<file path="config.mk">
export PLATFORM = asap7
export DESIGN_NAME = mem_burst_reader
export DESIGN_NICKNAME = d
export VERILOG_FILES = /design/src/rtl/mem_pkg.sv /design/src/rtl/rd_skid_fifo.sv /design/src/rtl/mem_burst_reader.sv
export SDC_FILE = /design/constraint.sdc
export NUM_CORES = 1
export LEC_CHECK = 0
export ABC_AREA = 1
export BUFFER_PORTS_ARGS = -buffer_cell BUFx3_ASAP7_75t_R
export CAP_MARGIN = 25
export CORE_ASPECT_RATIO = 1.1
export CORE_MARGIN = 2
export CORE_UTILIZATION = 47
export CORNER = BC
export DETAILED_ROUTE_END_ITERATION = 12
export GPL_ROUTABILITY_DRIVEN = 1
export PLACE_DENSITY = 0.7
export REMOVE_ABC_BUFFERS = 1
export SYNTH_ARGS = -nofsm -noshare
export SYNTH_HDL_FRONTEND = slang
export SYNTH_SLANG_ARGS = --single-unit
</file>
<file path="constraint.sdc">
# times in ps, capacitances in fF
create_clock -name Clk -period 270 [get_ports Clk]
set_clock_uncertainty 15 [all_clocks]
set_input_delay 40.5 -clock Clk [delete_from_list [all_inputs] [get_ports Clk]]
set_output_delay 40.5 -clock Clk [all_outputs]
set_load 1 [all_outputs]
</file>
<file path="src/rtl/mem_pkg.sv">
// Shared definitions for the 16x32 dual-port memory and its burst read sequencer.
package mem_pkg;

    localparam int MEM_DATA_W = 32;
    localparam int MEM_ADDR_W = 4;

    typedef enum logic [1:0] {
        ST_IDLE  = 2'd0,
        ST_READ  = 2'd1,
        ST_DRAIN = 2'd2
    } rd_state_t;

endpackage

</file>
<file path="src/rtl/rd_skid_fifo.sv">
// Small synchronous FIFO holding returned read words plus their last tag.
// The head entry is presented directly from storage; push and pop may coincide.
module rd_skid_fifo #(
    parameter  int W  = 33,
    parameter  int D  = 4,
    localparam int CW = $clog2(D) + 1
) (
    input  logic          Clk,
    input  logic          Rst,
    input  logic          Push,
    input  logic [W-1:0]  Push_data,
    input  logic          Pop,
    output logic [W-1:0]  Pop_data,
    output logic [CW-1:0] Count,
    output logic          Full,
    output logic          Empty
);

    localparam int PW = $clog2(D);

    logic [W-1:0]  mem_q [D];
    logic [PW-1:0] wr_ptr_q;
    logic [PW-1:0] rd_ptr_q;
    logic          do_push;
    logic          do_pop;

    assign Full     = (Count == CW'(D));
    assign Empty    = (Count == '0);
    assign do_pop   = Pop && !Empty;
    assign do_push  = Push && (!Full || do_pop);
    assign Pop_data = mem_q[rd_ptr_q];

    // Storage is cleared on reset so the stream outputs read as zero afterwards.
    always_ff @(posedge Clk) begin
        if (Rst) begin
            for (int i = 0; i < D; i++) begin
                mem_q[i] <= '0;
            end
            wr_ptr_q <= '0;
            rd_ptr_q <= '0;
            Count    <= '0;
        end else begin
            if (do_push) begin
                mem_q[wr_ptr_q] <= Push_data;
                wr_ptr_q        <= wr_ptr_q + 1'b1;
            end
            if (do_pop) begin
                rd_ptr_q <= rd_ptr_q + 1'b1;
            end
            Count <= Count + CW'(do_push) - CW'(do_pop);
        end
    end

endmodule

</file>
<file path="src/rtl/mem_burst_reader.sv">
// Burst read sequencer: issues wrapping reads into the memory, absorbs its
// one-cycle read latency and streams the words out on a valid/ready port.
//
// Handshake: a stream word transfers on every rising edge where Out_valid and
// Out_ready are both high; Out_valid/Out_data/Out_last hold while valid && !ready.
module mem_burst_reader
    import mem_pkg::*;
#(
    parameter int DATA_W = MEM_DATA_W,
    parameter int ADDR_W = MEM_ADDR_W,
    parameter int FIFO_D = 4
) (
    input  logic              Clk,
    input  logic              Rst,
    input  logic              Start,
    input  logic [ADDR_W-1:0] Start_addr,
    input  logic [ADDR_W:0]   Burst_len,
    output logic              Busy,
    output logic              Done,
    output logic              Rd_en,
    output logic [ADDR_W-1:0] Rd_addr,
    input  logic [DATA_W-1:0] Mem_data,
    output logic              Out_valid,
    input  logic              Out_ready,
    output logic [DATA_W-1:0] Out_data,
    output logic              Out_last,
    output rd_state_t         Dbg_state
);

    localparam int CW = $clog2(FIFO_D) + 1;
    localparam int LW = ADDR_W + 1;

    rd_state_t         state_q;
    rd_state_t         state_d;
    logic [ADDR_W-1:0] addr_q;
    logic [LW-1:0]     remaining_q;
    logic [CW-1:0]     pending_q;
    logic              rd_last_q;
    logic              cap_en_q;
    logic              cap_last_q;

    logic [CW-1:0]     fifo_count;
    logic              fifo_full;
    logic              fifo_empty;
    logic [DATA_W:0]   fifo_head;
    logic              pop;

    logic              issue;
    logic              issue_last;
    logic [ADDR_W-1:0] issue_addr;
    logic              load;
    logic              done_d;
    logic              accept;
    logic              room;
    logic [CW:0]       occupancy;

    assign Out_valid             = !fifo_empty;
    assign {Out_last, Out_data}  = fifo_head;
    assign pop                   = Out_valid && Out_ready;
    assign accept                = (state_q == ST_IDLE) && Start;
    assign Dbg_state             = state_q;

    // Reads in flight count against buffer space so a capture always finds room.
    assign occupancy = {1'b0, fifo_count} + {1'b0, pending_q};
    assign room      = !fifo_full && (occupancy < (CW + 1)'(FIFO_D));

    always_comb begin
        state_d    = state_q;
        issue      = 1'b0;
        issue_last = 1'b0;
        issue_addr = addr_q;
        load       = 1'b0;
        done_d     = 1'b0;
        case (state_q)
            ST_IDLE: begin
                if (Start) begin
                    if (Burst_len != '0) begin
                        load       = 1'b1;
                        issue      = 1'b1;
                        issue_addr = Start_addr;
                        issue_last = (Burst_len == LW'(1));
                        state_d    = ST_READ;
                    end else begin
                        done_d = 1'b1;
                    end
                end
            end
            ST_READ: begin
                if (remaining_q != '0 && room) begin
                    issue      = 1'b1;
                    issue_last = (remaining_q == LW'(1));
                end
                if (remaining_q == '0) begin
                    state_d = ST_DRAIN;
                end
            end
            ST_DRAIN: begin
                // Finish in the cycle the last word leaves the buffer.
                if (pending_q == '0 && (fifo_empty || (fifo_count == CW'(1) && pop))) begin
                    done_d  = 1'b1;
                    state_d = ST_IDLE;
                end
            end
            default: state_d = ST_IDLE;
        endcase
    end

    always_ff @(posedge Clk) begin
        if (Rst) begin
            state_q <= ST_IDLE;
        end else begin
            state_q <= state_d;
        end
    end

    always_ff @(posedge Clk) begin
        if (Rst) begin
            addr_q      <= '0;
            remaining_q <= '0;
            pending_q   <= '0;
            Rd_en       <= 1'b0;
            Rd_addr     <= '0;
            rd_last_q   <= 1'b0;
            cap_en_q    <= 1'b0;
            cap_last_q  <= 1'b0;
            Done        <= 1'b0;
            Busy        <= 1'b0;
        end else begin
            if (load) begin
                addr_q      <= Start_addr + ADDR_W'(1);
                remaining_q <= Burst_len - LW'(1);
            end else if (issue) begin
                addr_q      <= addr_q + ADDR_W'(1);
                remaining_q <= remaining_q - LW'(1);
            end
            Rd_en     <= issue;
            rd_last_q <= issue_last;
            if (issue) begin
                Rd_addr <= issue_addr;
            end
            // Memory data is valid the cycle after Rd_en; only those cycles capture.
            cap_en_q   <= Rd_en;
            cap_last_q <= rd_last_q;
            pending_q  <= pending_q + CW'(issue) - CW'(cap_en_q);
            Done       <= done_d;
            if (accept) begin
                Busy <= 1'b1;
            end else if (Done) begin
                Busy <= 1'b0;
            end
        end
    end

    rd_skid_fifo #(
        .W (DATA_W + 1),
        .D (FIFO_D)
    ) u_fifo (
        .Clk       (Clk),
        .Rst       (Rst),
        .Push      (cap_en_q),
        .Push_data ({cap_last_q, Mem_data}),
        .Pop       (pop),
        .Pop_data  (fifo_head),
        .Count     (fifo_count),
        .Full      (fifo_full),
        .Empty     (fifo_empty)
    );

endmodule

</file>
==> qor.yml, run 1 <==
synth_seq_cells: 165
cts_sinks: 165
nets: 1021
arrival_ps: 209
yosys.area_share.simple_pct: 15.0
slew_violations: 0
synthAdderAreaFrac_pct: 0.372
core_area_um2: 227
drt-wirelength-per-cell_um: 2.07
run_status: "completed"
power_density_nw_per_um2: 22600
grt_max_degree: 67
synth_comb_area_leader: "compound AO/OA/AOI/OAI gates"
period_minus_slack_ps: 265
place_ws_ps: 15.2
crit_chain: "BUFx6f -> BUFx10 -> AO21x1 -> AO21x1 -> NAND2x1 -> BUFx3"
worst-path-max-fanout: 8
ioPinCount: 88
gp_congestion: 0.535
hold_viol: 0
cts-buffers-inserted: 17
die_w_um: 18.6
rows: 58
finish.utilization_pct: 58.5
hpwl_um: 1450
slowest_stage: "DFFHQNx2"
synth_xor_area_share_pct: 1.17
synth_compound_area_share_pct: 31.3
clockBufferDepth: 2
drt_iter0_drc: 117
wl_um: 2280
dieArea_um2: 372
ys_seq_area_share_pct: 43.8
final_cell_mix: "164 x DFFHQNx1, 154 x AO21x1, 120 x NAND2x1, 106 x BUFx3, 83 x BUFx2"
r2r_start: "remaining_q[1]"
crit_type: "reg -> out"
drt_first_pass_iters: 3
grt_pass1_wl_um: 3520
initial_core_util_pct: 48.5
r2r_cells: 11
cts.htree.levels: 4
vias_per_cell: 6.82
worst_slew_pin_slew_ps: 75.6
endpoint_kind: "primary output"
first_global_vias: 7037
drive_gt1_share_pct: 28.2
clk_latency_ps: 63
synth.avg_cell_area_um2: 0.137
seqCellArea_um2: 48.1
crit_top_cell: "AO21x1"
finalNonFillerCells: 1103
io_buffer_count: 87
drcViolationCount: 0
start_kind: "flop"
hold_ws_ps: 2.19
synthDistinctLibCells: 30
r2r_setup_slack_ps: 20
peakVddDrop_uv: 6100
reg2reg_to: "pending_q[2]"
period_share_pct: 98.0
syn_area_um2: 110
max_freq_mhz: 3780
multiInputGateArea_um2: 52.5
syn_inst: 804
num_antenna_cells: 0
cts-root-buf: "BUFx4"
via_count: 7519
clk_transition_reported_paths_ps: 14
fill_cells: 1134
overflow: 0
dp.cells: 977
area_growth_pct: 20.6
synth_warnings: 1
crit_family: "buffers and inverters"
slowest_delay_ps: 49
fp.dieH_um: 20.0
setup-violations-final: 0
p_leak_nw: 81.7
path_depth: 6
drv_cap: 0
critPathCapture: "Out_data[6]"
setup_slack_ps: 5.44
critPathBufInv: 3
rsz0062_at_grt: "true"
ant_nets: 0
hp-class: "in -> reg"
cts_tree: "done"
crit_required_ps: 215
slew_headroom_pct: 76.4
track_usage_pct: 7.20
mostFrequentLayoutCell: "DFFHQNx1"
-- Yosys cell counts (all sizes together) --
cell type,count,area [um2]
OA22,1,0.146
AND2,13,1.20
AO22,5,0.656
AO21,154,13.5
AND5,2,0.233
OA21,7,0.714
OAI21,68,7.93
XNOR2,3,0.481
XOR2,5,0.802
NAND3,4,0.642
AND4,2,0.204
OR4,2,0.204
AOI21,13,1.52
BUF,59,5.96
INV,73,3.24
AOI211,1,0.175
OAI22,67,9.77
NAND2,122,10.8
AND3,5,0.437
FA,2,0.408
NOR2,31,2.77
DFFHQN,165,48.1
-- worst min-delay path by stage --
stage                            start                  end  slack [ps]  cells after the start
after CTS                  Mem_data[9]   u_fifo.mem_q[0][9]         0.4                      5
final                     Mem_data[29]  u_fifo.mem_q[0][29]           2                      5
after detailed placement     rd_last_q           cap_last_q          19                      1
after global placement       rd_last_q           cap_last_q          18                      1
after global routing      Mem_data[29]  u_fifo.mem_q[1][29]         0.3                      5
after floorplan              rd_last_q           cap_last_q          17                      1
-- tightest hold or removal path: cells and delay by family --
family          cells  cell delay [ps]
compound gates      1                6
buf+inv             3               37
simple gates        1               10
-- metal layers --
layer  up-vias  share of wire [%]  routed length [um]  global-route usage (%)
M7           -                  0                   0                       0
M6           0                  0                   0                       0
M5           0                2.6                  59                    1.86
M4          53                8.9                 202                    2.39
M3         360                 48                1090                    14.3
M2        4066                 41                 926                    16.6
M1        3040                  -                   -                       -
-- where the power goes --
part	total, mW	internal [mW]	switching [mW]	leakage (nW)
clock network	0.865	0.461	0.404	4.94
logic	1.06	0.545	0.513	49.6
registers	1.08	1.03	0.0483	27.2
total	3.00	2.03	0.965	81.7
-- cell type report --
class	instances	share of cell area, %
multi-input cells	507	39.6
flip-flops and latches	165	36.3
inverters	73	2.46
well taps	116	2.55
repair buffers	210	14.2
clock buffers	19	3.05
clock inverters	13	1.79
-- stage by stage --
| step | instance area (um2) | TNS (ps) | power [mW] |
|---|---|---|---|
| 3_3_place_gp | 118 | 0 | 2.07 |
| 6_report | 133 | 0 | 3.00 |
| 2_1_floorplan | 104 | -7197 | 1.78 |
| 3_5_place_dp | 118 | 0 | 2.07 |
| 4_1_cts | 130 | -1.48 | 2.95 |
| 5_1_grt | 133 | -20.2 | 3.10 |
-- state kept, by name (all words and copies together), names as in the netlist, named ones only --
signal           flops
u_fifo.mem_q       132
remaining_q          5
Rd_addr              4
addr_q               4
pending_q            3
u_fifo.Count         3
Dbg_state            2
u_fifo.rd_ptr_q      2
u_fifo.wr_ptr_q      2
Busy                 1
Done                 1
Rd_en                1
cap_en_q             1
cap_last_q           1
rd_last_q            1
-- kinds of logic after synthesis --
family / count (synthesis)
DFF: 165
adders and majority gates: 2
AOI/OAI and AO/OA: 316
buffers and inverters: 132
xor gates and xnor gates: 8
and+or+nand+nor: 181
-- repair_timing --
item / CTS / global route
setup buffers: 4 / 2
endpoints found under the setup margin: 33 / 33
cloned: 0 / 5
gates resized for setup: 8 / 17
hold buffers: 73 / 10
pin swaps: 2 / 5
hold endpoints to repair: 137 / 17
Power figures use the tool's default switching activity.
==> run 2: changes to the inputs <==
--- a/config.mk
+++ b/config.mk
@@ -12,8 +12,10 @@
 export CORE_MARGIN = 2
 export CORE_UTILIZATION = 47
 export CORNER = BC
+export CTS_CLUSTER_DIAMETER = 25
 export DETAILED_ROUTE_END_ITERATION = 12
 export GPL_ROUTABILITY_DRIVEN = 1
+export GPL_TIMING_DRIVEN = 0
 export PLACE_DENSITY = 0.7
 export REMOVE_ABC_BUFFERS = 1
 export SYNTH_ARGS = -nofsm -noshare
==> qor.yml, run 2 (synthesized netlist as in run 1, its figures left out) <==
hold_viol: 0
power_frac_seq_pct: 34.3
comb_power_share_pct: 34.2
via_count: 7570
max_freq_mhz: 3560
rsz0062_at_grt: "true"
overflow: 0
crit_type: "reg -> out"
p_sw_mw: 0.946
reg_top3: "u_fifo.mem_q: 132 flops, remaining_q: 5 flops"
initial_core_util_pct: 48.5
slew_headroom_pct: 66.4
drcViolationCount: 0
r2r_setup_slack_ps: 9
start_kind: "flop"
clockBufferDepth: 2
period_share_pct: 104
first_global_vias: 7242
power_density_nw_per_um2: 23300
p_leak_nw: 88.0
area_growth_pct: 23.6
largest_reg_flops: 132
ioPinCount: 88
final_cell_mix: "163 x DFFHQNx1, 150 x AO21x1, 119 x NAND2x1, 98 x BUFx3, 85 x BUFx2"
slowest_stage: "DFFHQNx3"
setup-violations-final: 32
regMostFlops: "u_fifo.mem_q"
cts-buffers-inserted: 17
setup_slack_ps: -10.9
crit_required_ps: 215
drt_first_pass_iters: 4
peakVddDrop_uv: 8530
wl_um: 2310
worst-path-max-fanout: 8
crit_chain: "BUFx16f -> CKINVDCx16 -> BUFx16f -> AO21x1 -> AO21x1 -> NAND2x1 -> BUFx3"
grt_max_degree: 34
drt-wirelength-per-cell_um: 2.09
pwr-share-clk_pct: 31.5
slowest_delay_ps: 54
reg2reg_to: "u_fifo.mem_q[0][14]"
period_minus_slack_ps: 281
grt.m3_usage_pct: 15.2
r2r_start: "u_fifo.Count[0]"
cts_tree: "done"
dieArea_um2: 372
hpwl_um: 1470
cts_sinks: 165
place_ws_ps: -115
m4_usage_pct: 2.66
finalPower_mw: 3.17
run_status: "complete, but fails checks"
num_antenna_cells: 0
power.internal_mw: 2.22
clk_latency_ps: 65
drv_cap: 0
die_w_um: 18.6
core_area_um2: 227
rows: 58
slew_violations: 0
switching_share_pct: 29.9
io_buffer_count: 87
critPathCapture: "Out_data[11]"
arrival_ps: 225
nets: 1021
drive_gt1_share_pct: 29.2
cts.htree.levels: 4
fp.dieH_um: 20.0
busiest_layer: "M2"
failed_checks: "setup timing"
track_usage_pct: 7.61
grt_use_m2_pct: 17.4
grt_pass1_wl_um: 3700
r2r_cells: 9
worst_slew_pin_slew_ps: 108
vias_per_cell: 6.86
mostFrequentLayoutCell: "DFFHQNx1"
ant_nets: 0
drt_iter0_drc: 144
endpoint_kind: "primary output"
gp_congestion: 0.535
clk_transition_reported_paths_ps: 14
hp-class: "in -> reg"
cts-root-buf: "BUFx4"
## run 2: how the worst min path moves through the flow
stage / depth (start not counted) / startpoint / endpoint / slack (ps)
after global routing: 5 / Mem_data[8] / u_fifo.mem_q[1][8] / 0.5
after detailed placement: 1 / rd_last_q / cap_last_q / 18
after floorplan: 1 / rd_last_q / cap_last_q / 17
final: 5 / Mem_data[8] / u_fifo.mem_q[1][8] / 2
after CTS: 5 / Mem_data[18] / u_fifo.mem_q[0][18] / 0.2
after global placement: 1 / rd_last_q / cap_last_q / 18
## run 2: final cells by class
| class | count | area [um2] |
|---|---|---|
| clock inverter | 6 | 0.510 |
| timing repair buffer | 209 | 21.2 |
| multi-input combinational | 507 | 52.8 |
| inverter | 73 | 3.70 |
| timing repair inverter | 1 | 0.146 |
| fill | 1155 | 90.8 |
| clock buffer | 26 | 5.85 |
| sequential | 165 | 48.2 |
| tap | 116 | 3.38 |
## run 2: per-stage QoR
stage	hold WS, ps	instances	TNS (ps)	cell area, um2	utilization (%)
3_3_place_gp	18.0	948	-17575	115	50.7
6_report	2.28	1103	-276	136	59.9
3_5_place_dp	18.4	966	-4364	120	52.8
2_1_floorplan	17.4	745	-7197	104	-
4_1_cts	0.155	1094	-327	135	59.4
5_1_grt	0.495	1103	-559	136	59.9
## run 2: critical path, delay by kind of cell (launching register included)
family	cells	cell delay, ps
DFF	1	54
AOI/OAI and AO/OA	2	32
and+or+nand+nor	1	10
buffers and inverters	4	58
## run 2: layer usage
metal	vias to the layer above	wire length, um	part of all wire (%)
M5	0	53	2.3
M7	-	0	0
M2	4120	922	40
M4	52	221	9.6
M3	358	1110	48
M6	0	0	0
M1	3040	-	-
## run 2: power by group through the flow
stage	Clock (mW)	Combinational [mW]	Sequential [mW]
floorplan	0	0.643	1.14
global placement	0	0.895	1.16
detailed placement	0	0.934	1.14
CTS	1.01	1.07	1.09
global route	1.03	1.14	1.09
finish	0.999	1.08	1.09
## run 2: repair_timing
| item | 4_1_cts | 5_1_grt |
|---|---|---|
| hold buffers | 79 | 4 |
| gates resized for setup | 31 | 7 |
| setup endpoints to repair | 78 | 84 |
| pin swaps | 2 | 5 |
| gates cloned | 5 | 0 |
| setup buffers | 12 | 5 |
| endpoints found under the hold margin | 141 | 4 |
==> run 3: changes to the inputs <==
--- a/config.mk
+++ b/config.mk
@@ -5,7 +5,6 @@
 export SDC_FILE = /design/constraint.sdc
 export NUM_CORES = 1
 export LEC_CHECK = 0
-export ABC_AREA = 1
 export BUFFER_PORTS_ARGS = -buffer_cell BUFx3_ASAP7_75t_R
 export CAP_MARGIN = 25
 export CORE_ASPECT_RATIO = 1.1
@@ -16,6 +15,7 @@
 export DETAILED_ROUTE_END_ITERATION = 12
 export GPL_ROUTABILITY_DRIVEN = 1
 export GPL_TIMING_DRIVEN = 0
+export MAX_ROUTING_LAYER = M5
 export PLACE_DENSITY = 0.7
 export REMOVE_ABC_BUFFERS = 1
 export SYNTH_ARGS = -nofsm -noshare
==> qor.yml, run 3 <==
run_status: "complete, but fails checks"
failed_checks: "setup timing"
rows: 59
fin_area_um2: 138
p_sw_mw: 0.810
drt_first_pass_iters: 4
drv_cap: 0
grt_pass1_wl_um: 3830
synth_seq_cells: 165
setup-violations-final: 20
synth_warnings: 1
ant_nets: 0
comb_power_share_pct: 26.4
cts_tree: "done"
dieArea_um2: 379
initial_core_util_pct: 48.1
slowest_stage: "DFFHQNx3"
crit_required_ps: 215
period_minus_slack_ps: 274
switching_share_pct: 30.2
slowest_delay_ps: 51
synth_ff_type: "DFFHQNx1"
syn_inst: 855
num_antenna_cells: 0
area_growth_pct: 22.3
synth_area_leaders: "DFFHQNx1 43%, AO21x1 8.4%, OAI21x1 7.3%, OA21x2 6.3%, OA211x2 4.0%"
pwr-share-clk_pct: 33.5
first_global_vias: 7484
largest_reg_flops: 132
clockBufferDepth: 2
grt_max_degree: 46
power_frac_seq_pct: 40.1
via_count: 8215
setup_slack_ps: -3.97
power.internal_mw: 1.88
regMostFlops: "u_fifo.mem_q"
final_cell_mix: "161 x DFFHQNx1, 107 x AO21x1, 98 x BUFx3, 91 x BUFx2, 89 x INVx1"
crit_type: "reg -> out"
drt_iter0_drc: 158
hp-class: "in -> reg"
hold_viol: 0
yosysTopAreaCellShare_pct: 42.7
hpwl_um: 1380
slew_violations: 0
track_usage_pct: 10.2
worst_slew_pin_slew_ps: 167
wl_um: 2430
period_share_pct: 101
dpl_cell_area_um2: 121
setup_tns_ps: -33.2
synthDistinctLibCells: 36
synth.avg_cell_area_um2: 0.132
gp_congestion: 0.554
crit_chain: "BUFx6f -> BUFx12f -> OA211x2 -> AO21x1 -> BUFx3"
endpoint_kind: "primary output"
cts-buffers-inserted: 17
drcViolationCount: 0
fp.dieH_um: 20.2
drive_gt1_share_pct: 39.0
clk_latency_ps: 65
rsz0062_at_grt: "true"
synth_top_area_cell: "DFFHQNx1"
worst-path-max-fanout: 22
reg_top3: "u_fifo.mem_q: 132 flops, remaining_q: 5 flops"
cts_sinks: 165
slew_headroom_pct: 47.8
mostFrequentLayoutCell: "DFFHQNx1"
ioPinCount: 88
die_w_um: 18.8
p_leak_nw: 99.4
start_kind: "flop"
cts-root-buf: "BUFx4"
finalPower_mw: 2.69
arrival_ps: 218
max_freq_mhz: 3650
vias_per_cell: 7.17
peakVddDrop_uv: 6010
core_area_um2: 234
syn_area_um2: 113
overflow: 0
io_buffer_count: 87
synth.top_cells.by_count: "165 x DFFHQNx1, 108 x AO21x1, 90 x INVx1, 70 x OA21x2, 70 x OAI21x1"
ys_seq_area_share_pct: 42.7
drt-wirelength-per-cell_um: 2.12
nets: 1061
clk_transition_reported_paths_ps: 14
ys_async_sr_fraction_pct: 0
power_density_nw_per_um2: 19500
synth_most_common_cell: "DFFHQNx1"
cts.htree.levels: 4
run 3: cell types whose count changed after synthesis, moves of 7 or more:
cell / delta
OA21x2: +63
NOR2x1: +19
NAND2x1: -77
XNOR2x2: +7
INVx1: +19
OR3x1: +7
AO21x1: -46
OAI22x1: -66
OA211x2: +39
AO32x1: +34
AOI21x1: -9
BUFx2: +16
AND3x1: +41
run 3: worst paths after layout:
| path | end | slack [ps] | depth (start not counted) | from |
|---|---|---|---|---|
| hold / removal | u_fifo.mem_q[0][13] | 1 | 4 | Mem_data[13] |
| setup / recovery | Out_data[7] | -4 | 5 | flop |
| hold reg to reg | cap_last_q | 18 | 1 | rd_last_q |
| setup reg to reg | pending_q[2] | 5 | 9 | remaining_q[2] |
run 3: worst max-delay path, delay by kind of cell, from the launching register on:
kind / cells / cell delay [ps]
buffers and inverters: 3 / 54
flip-flops: 1 / 51
AO/OA/AOI/OAI: 2 / 45
run 3: layout make-up:
| cell class | count | area, um2 |
|---|---|---|
| Fill cell | 1234 | 96.3 |
| Clock buffer | 20 | 4.32 |
| Multi-Input combinational cell | 528 | 54.6 |
| Tap cell | 118 | 3.44 |
| Sequential cell | 165 | 48.2 |
| Inverter | 90 | 3.98 |
| Timing Repair Buffer | 212 | 20.8 |
| Clock inverter | 12 | 2.30 |
run 3: routing by layer:
layer	global-route usage, %	wire (um)
M2	18.3	972
M3	15.4	1150
M4	2.36	232
M5	1.93	70
M6	-	0
M7	-	0
run 3: stage by stage:
stage	hold WS, ps	setup WS [ps]	utilization [%]	instances
3_3_place_gp	18.0	-281	50.1	988
6_report	1.18	-3.97	58.9	1145
3_5_place_dp	18.3	-128	51.5	999
4_1_cts	0.0891	-3.13	58.4	1135
5_1_grt	0.150	-10.0	58.9	1145
2_1_floorplan	17.4	-195	-	783
run 3: power groups by stage:
stage / Sequential (mW) / Clock (mW) / Combinational (mW)
2_1_floorplan: 1.15 / 0 / 0.424
6_report: 1.08 / 0.900 / 0.709
4_1_cts: 1.08 / 0.905 / 0.699
3_3_place_gp: 1.17 / 0 / 0.573
3_5_place_dp: 1.15 / 0 / 0.562
5_1_grt: 1.08 / 0.934 / 0.742
run 3: what timing repair did:
| item | CTS | global route |
|---|---|---|
| hold buffers | 86 | 4 |
| hold endpoints to repair | 140 | 3 |
| gates cloned | 5 | 0 |
| pin swaps | 1 | 9 |
| setup endpoints to repair | 68 | 41 |
| setup buffers | 13 | 6 |
| gates resized for setup | 20 | 6 |
run 3: kinds of logic after synthesis:
family                     share of synthesized area (%)
AOI/OAI and AO/OA                                   31.6
xor gates and xnor gates                            2.15
DFF                                                 42.7
buffers and inverters                               9.11
and+or+nand+nor                                     13.9
adders and majority gates                          0.479
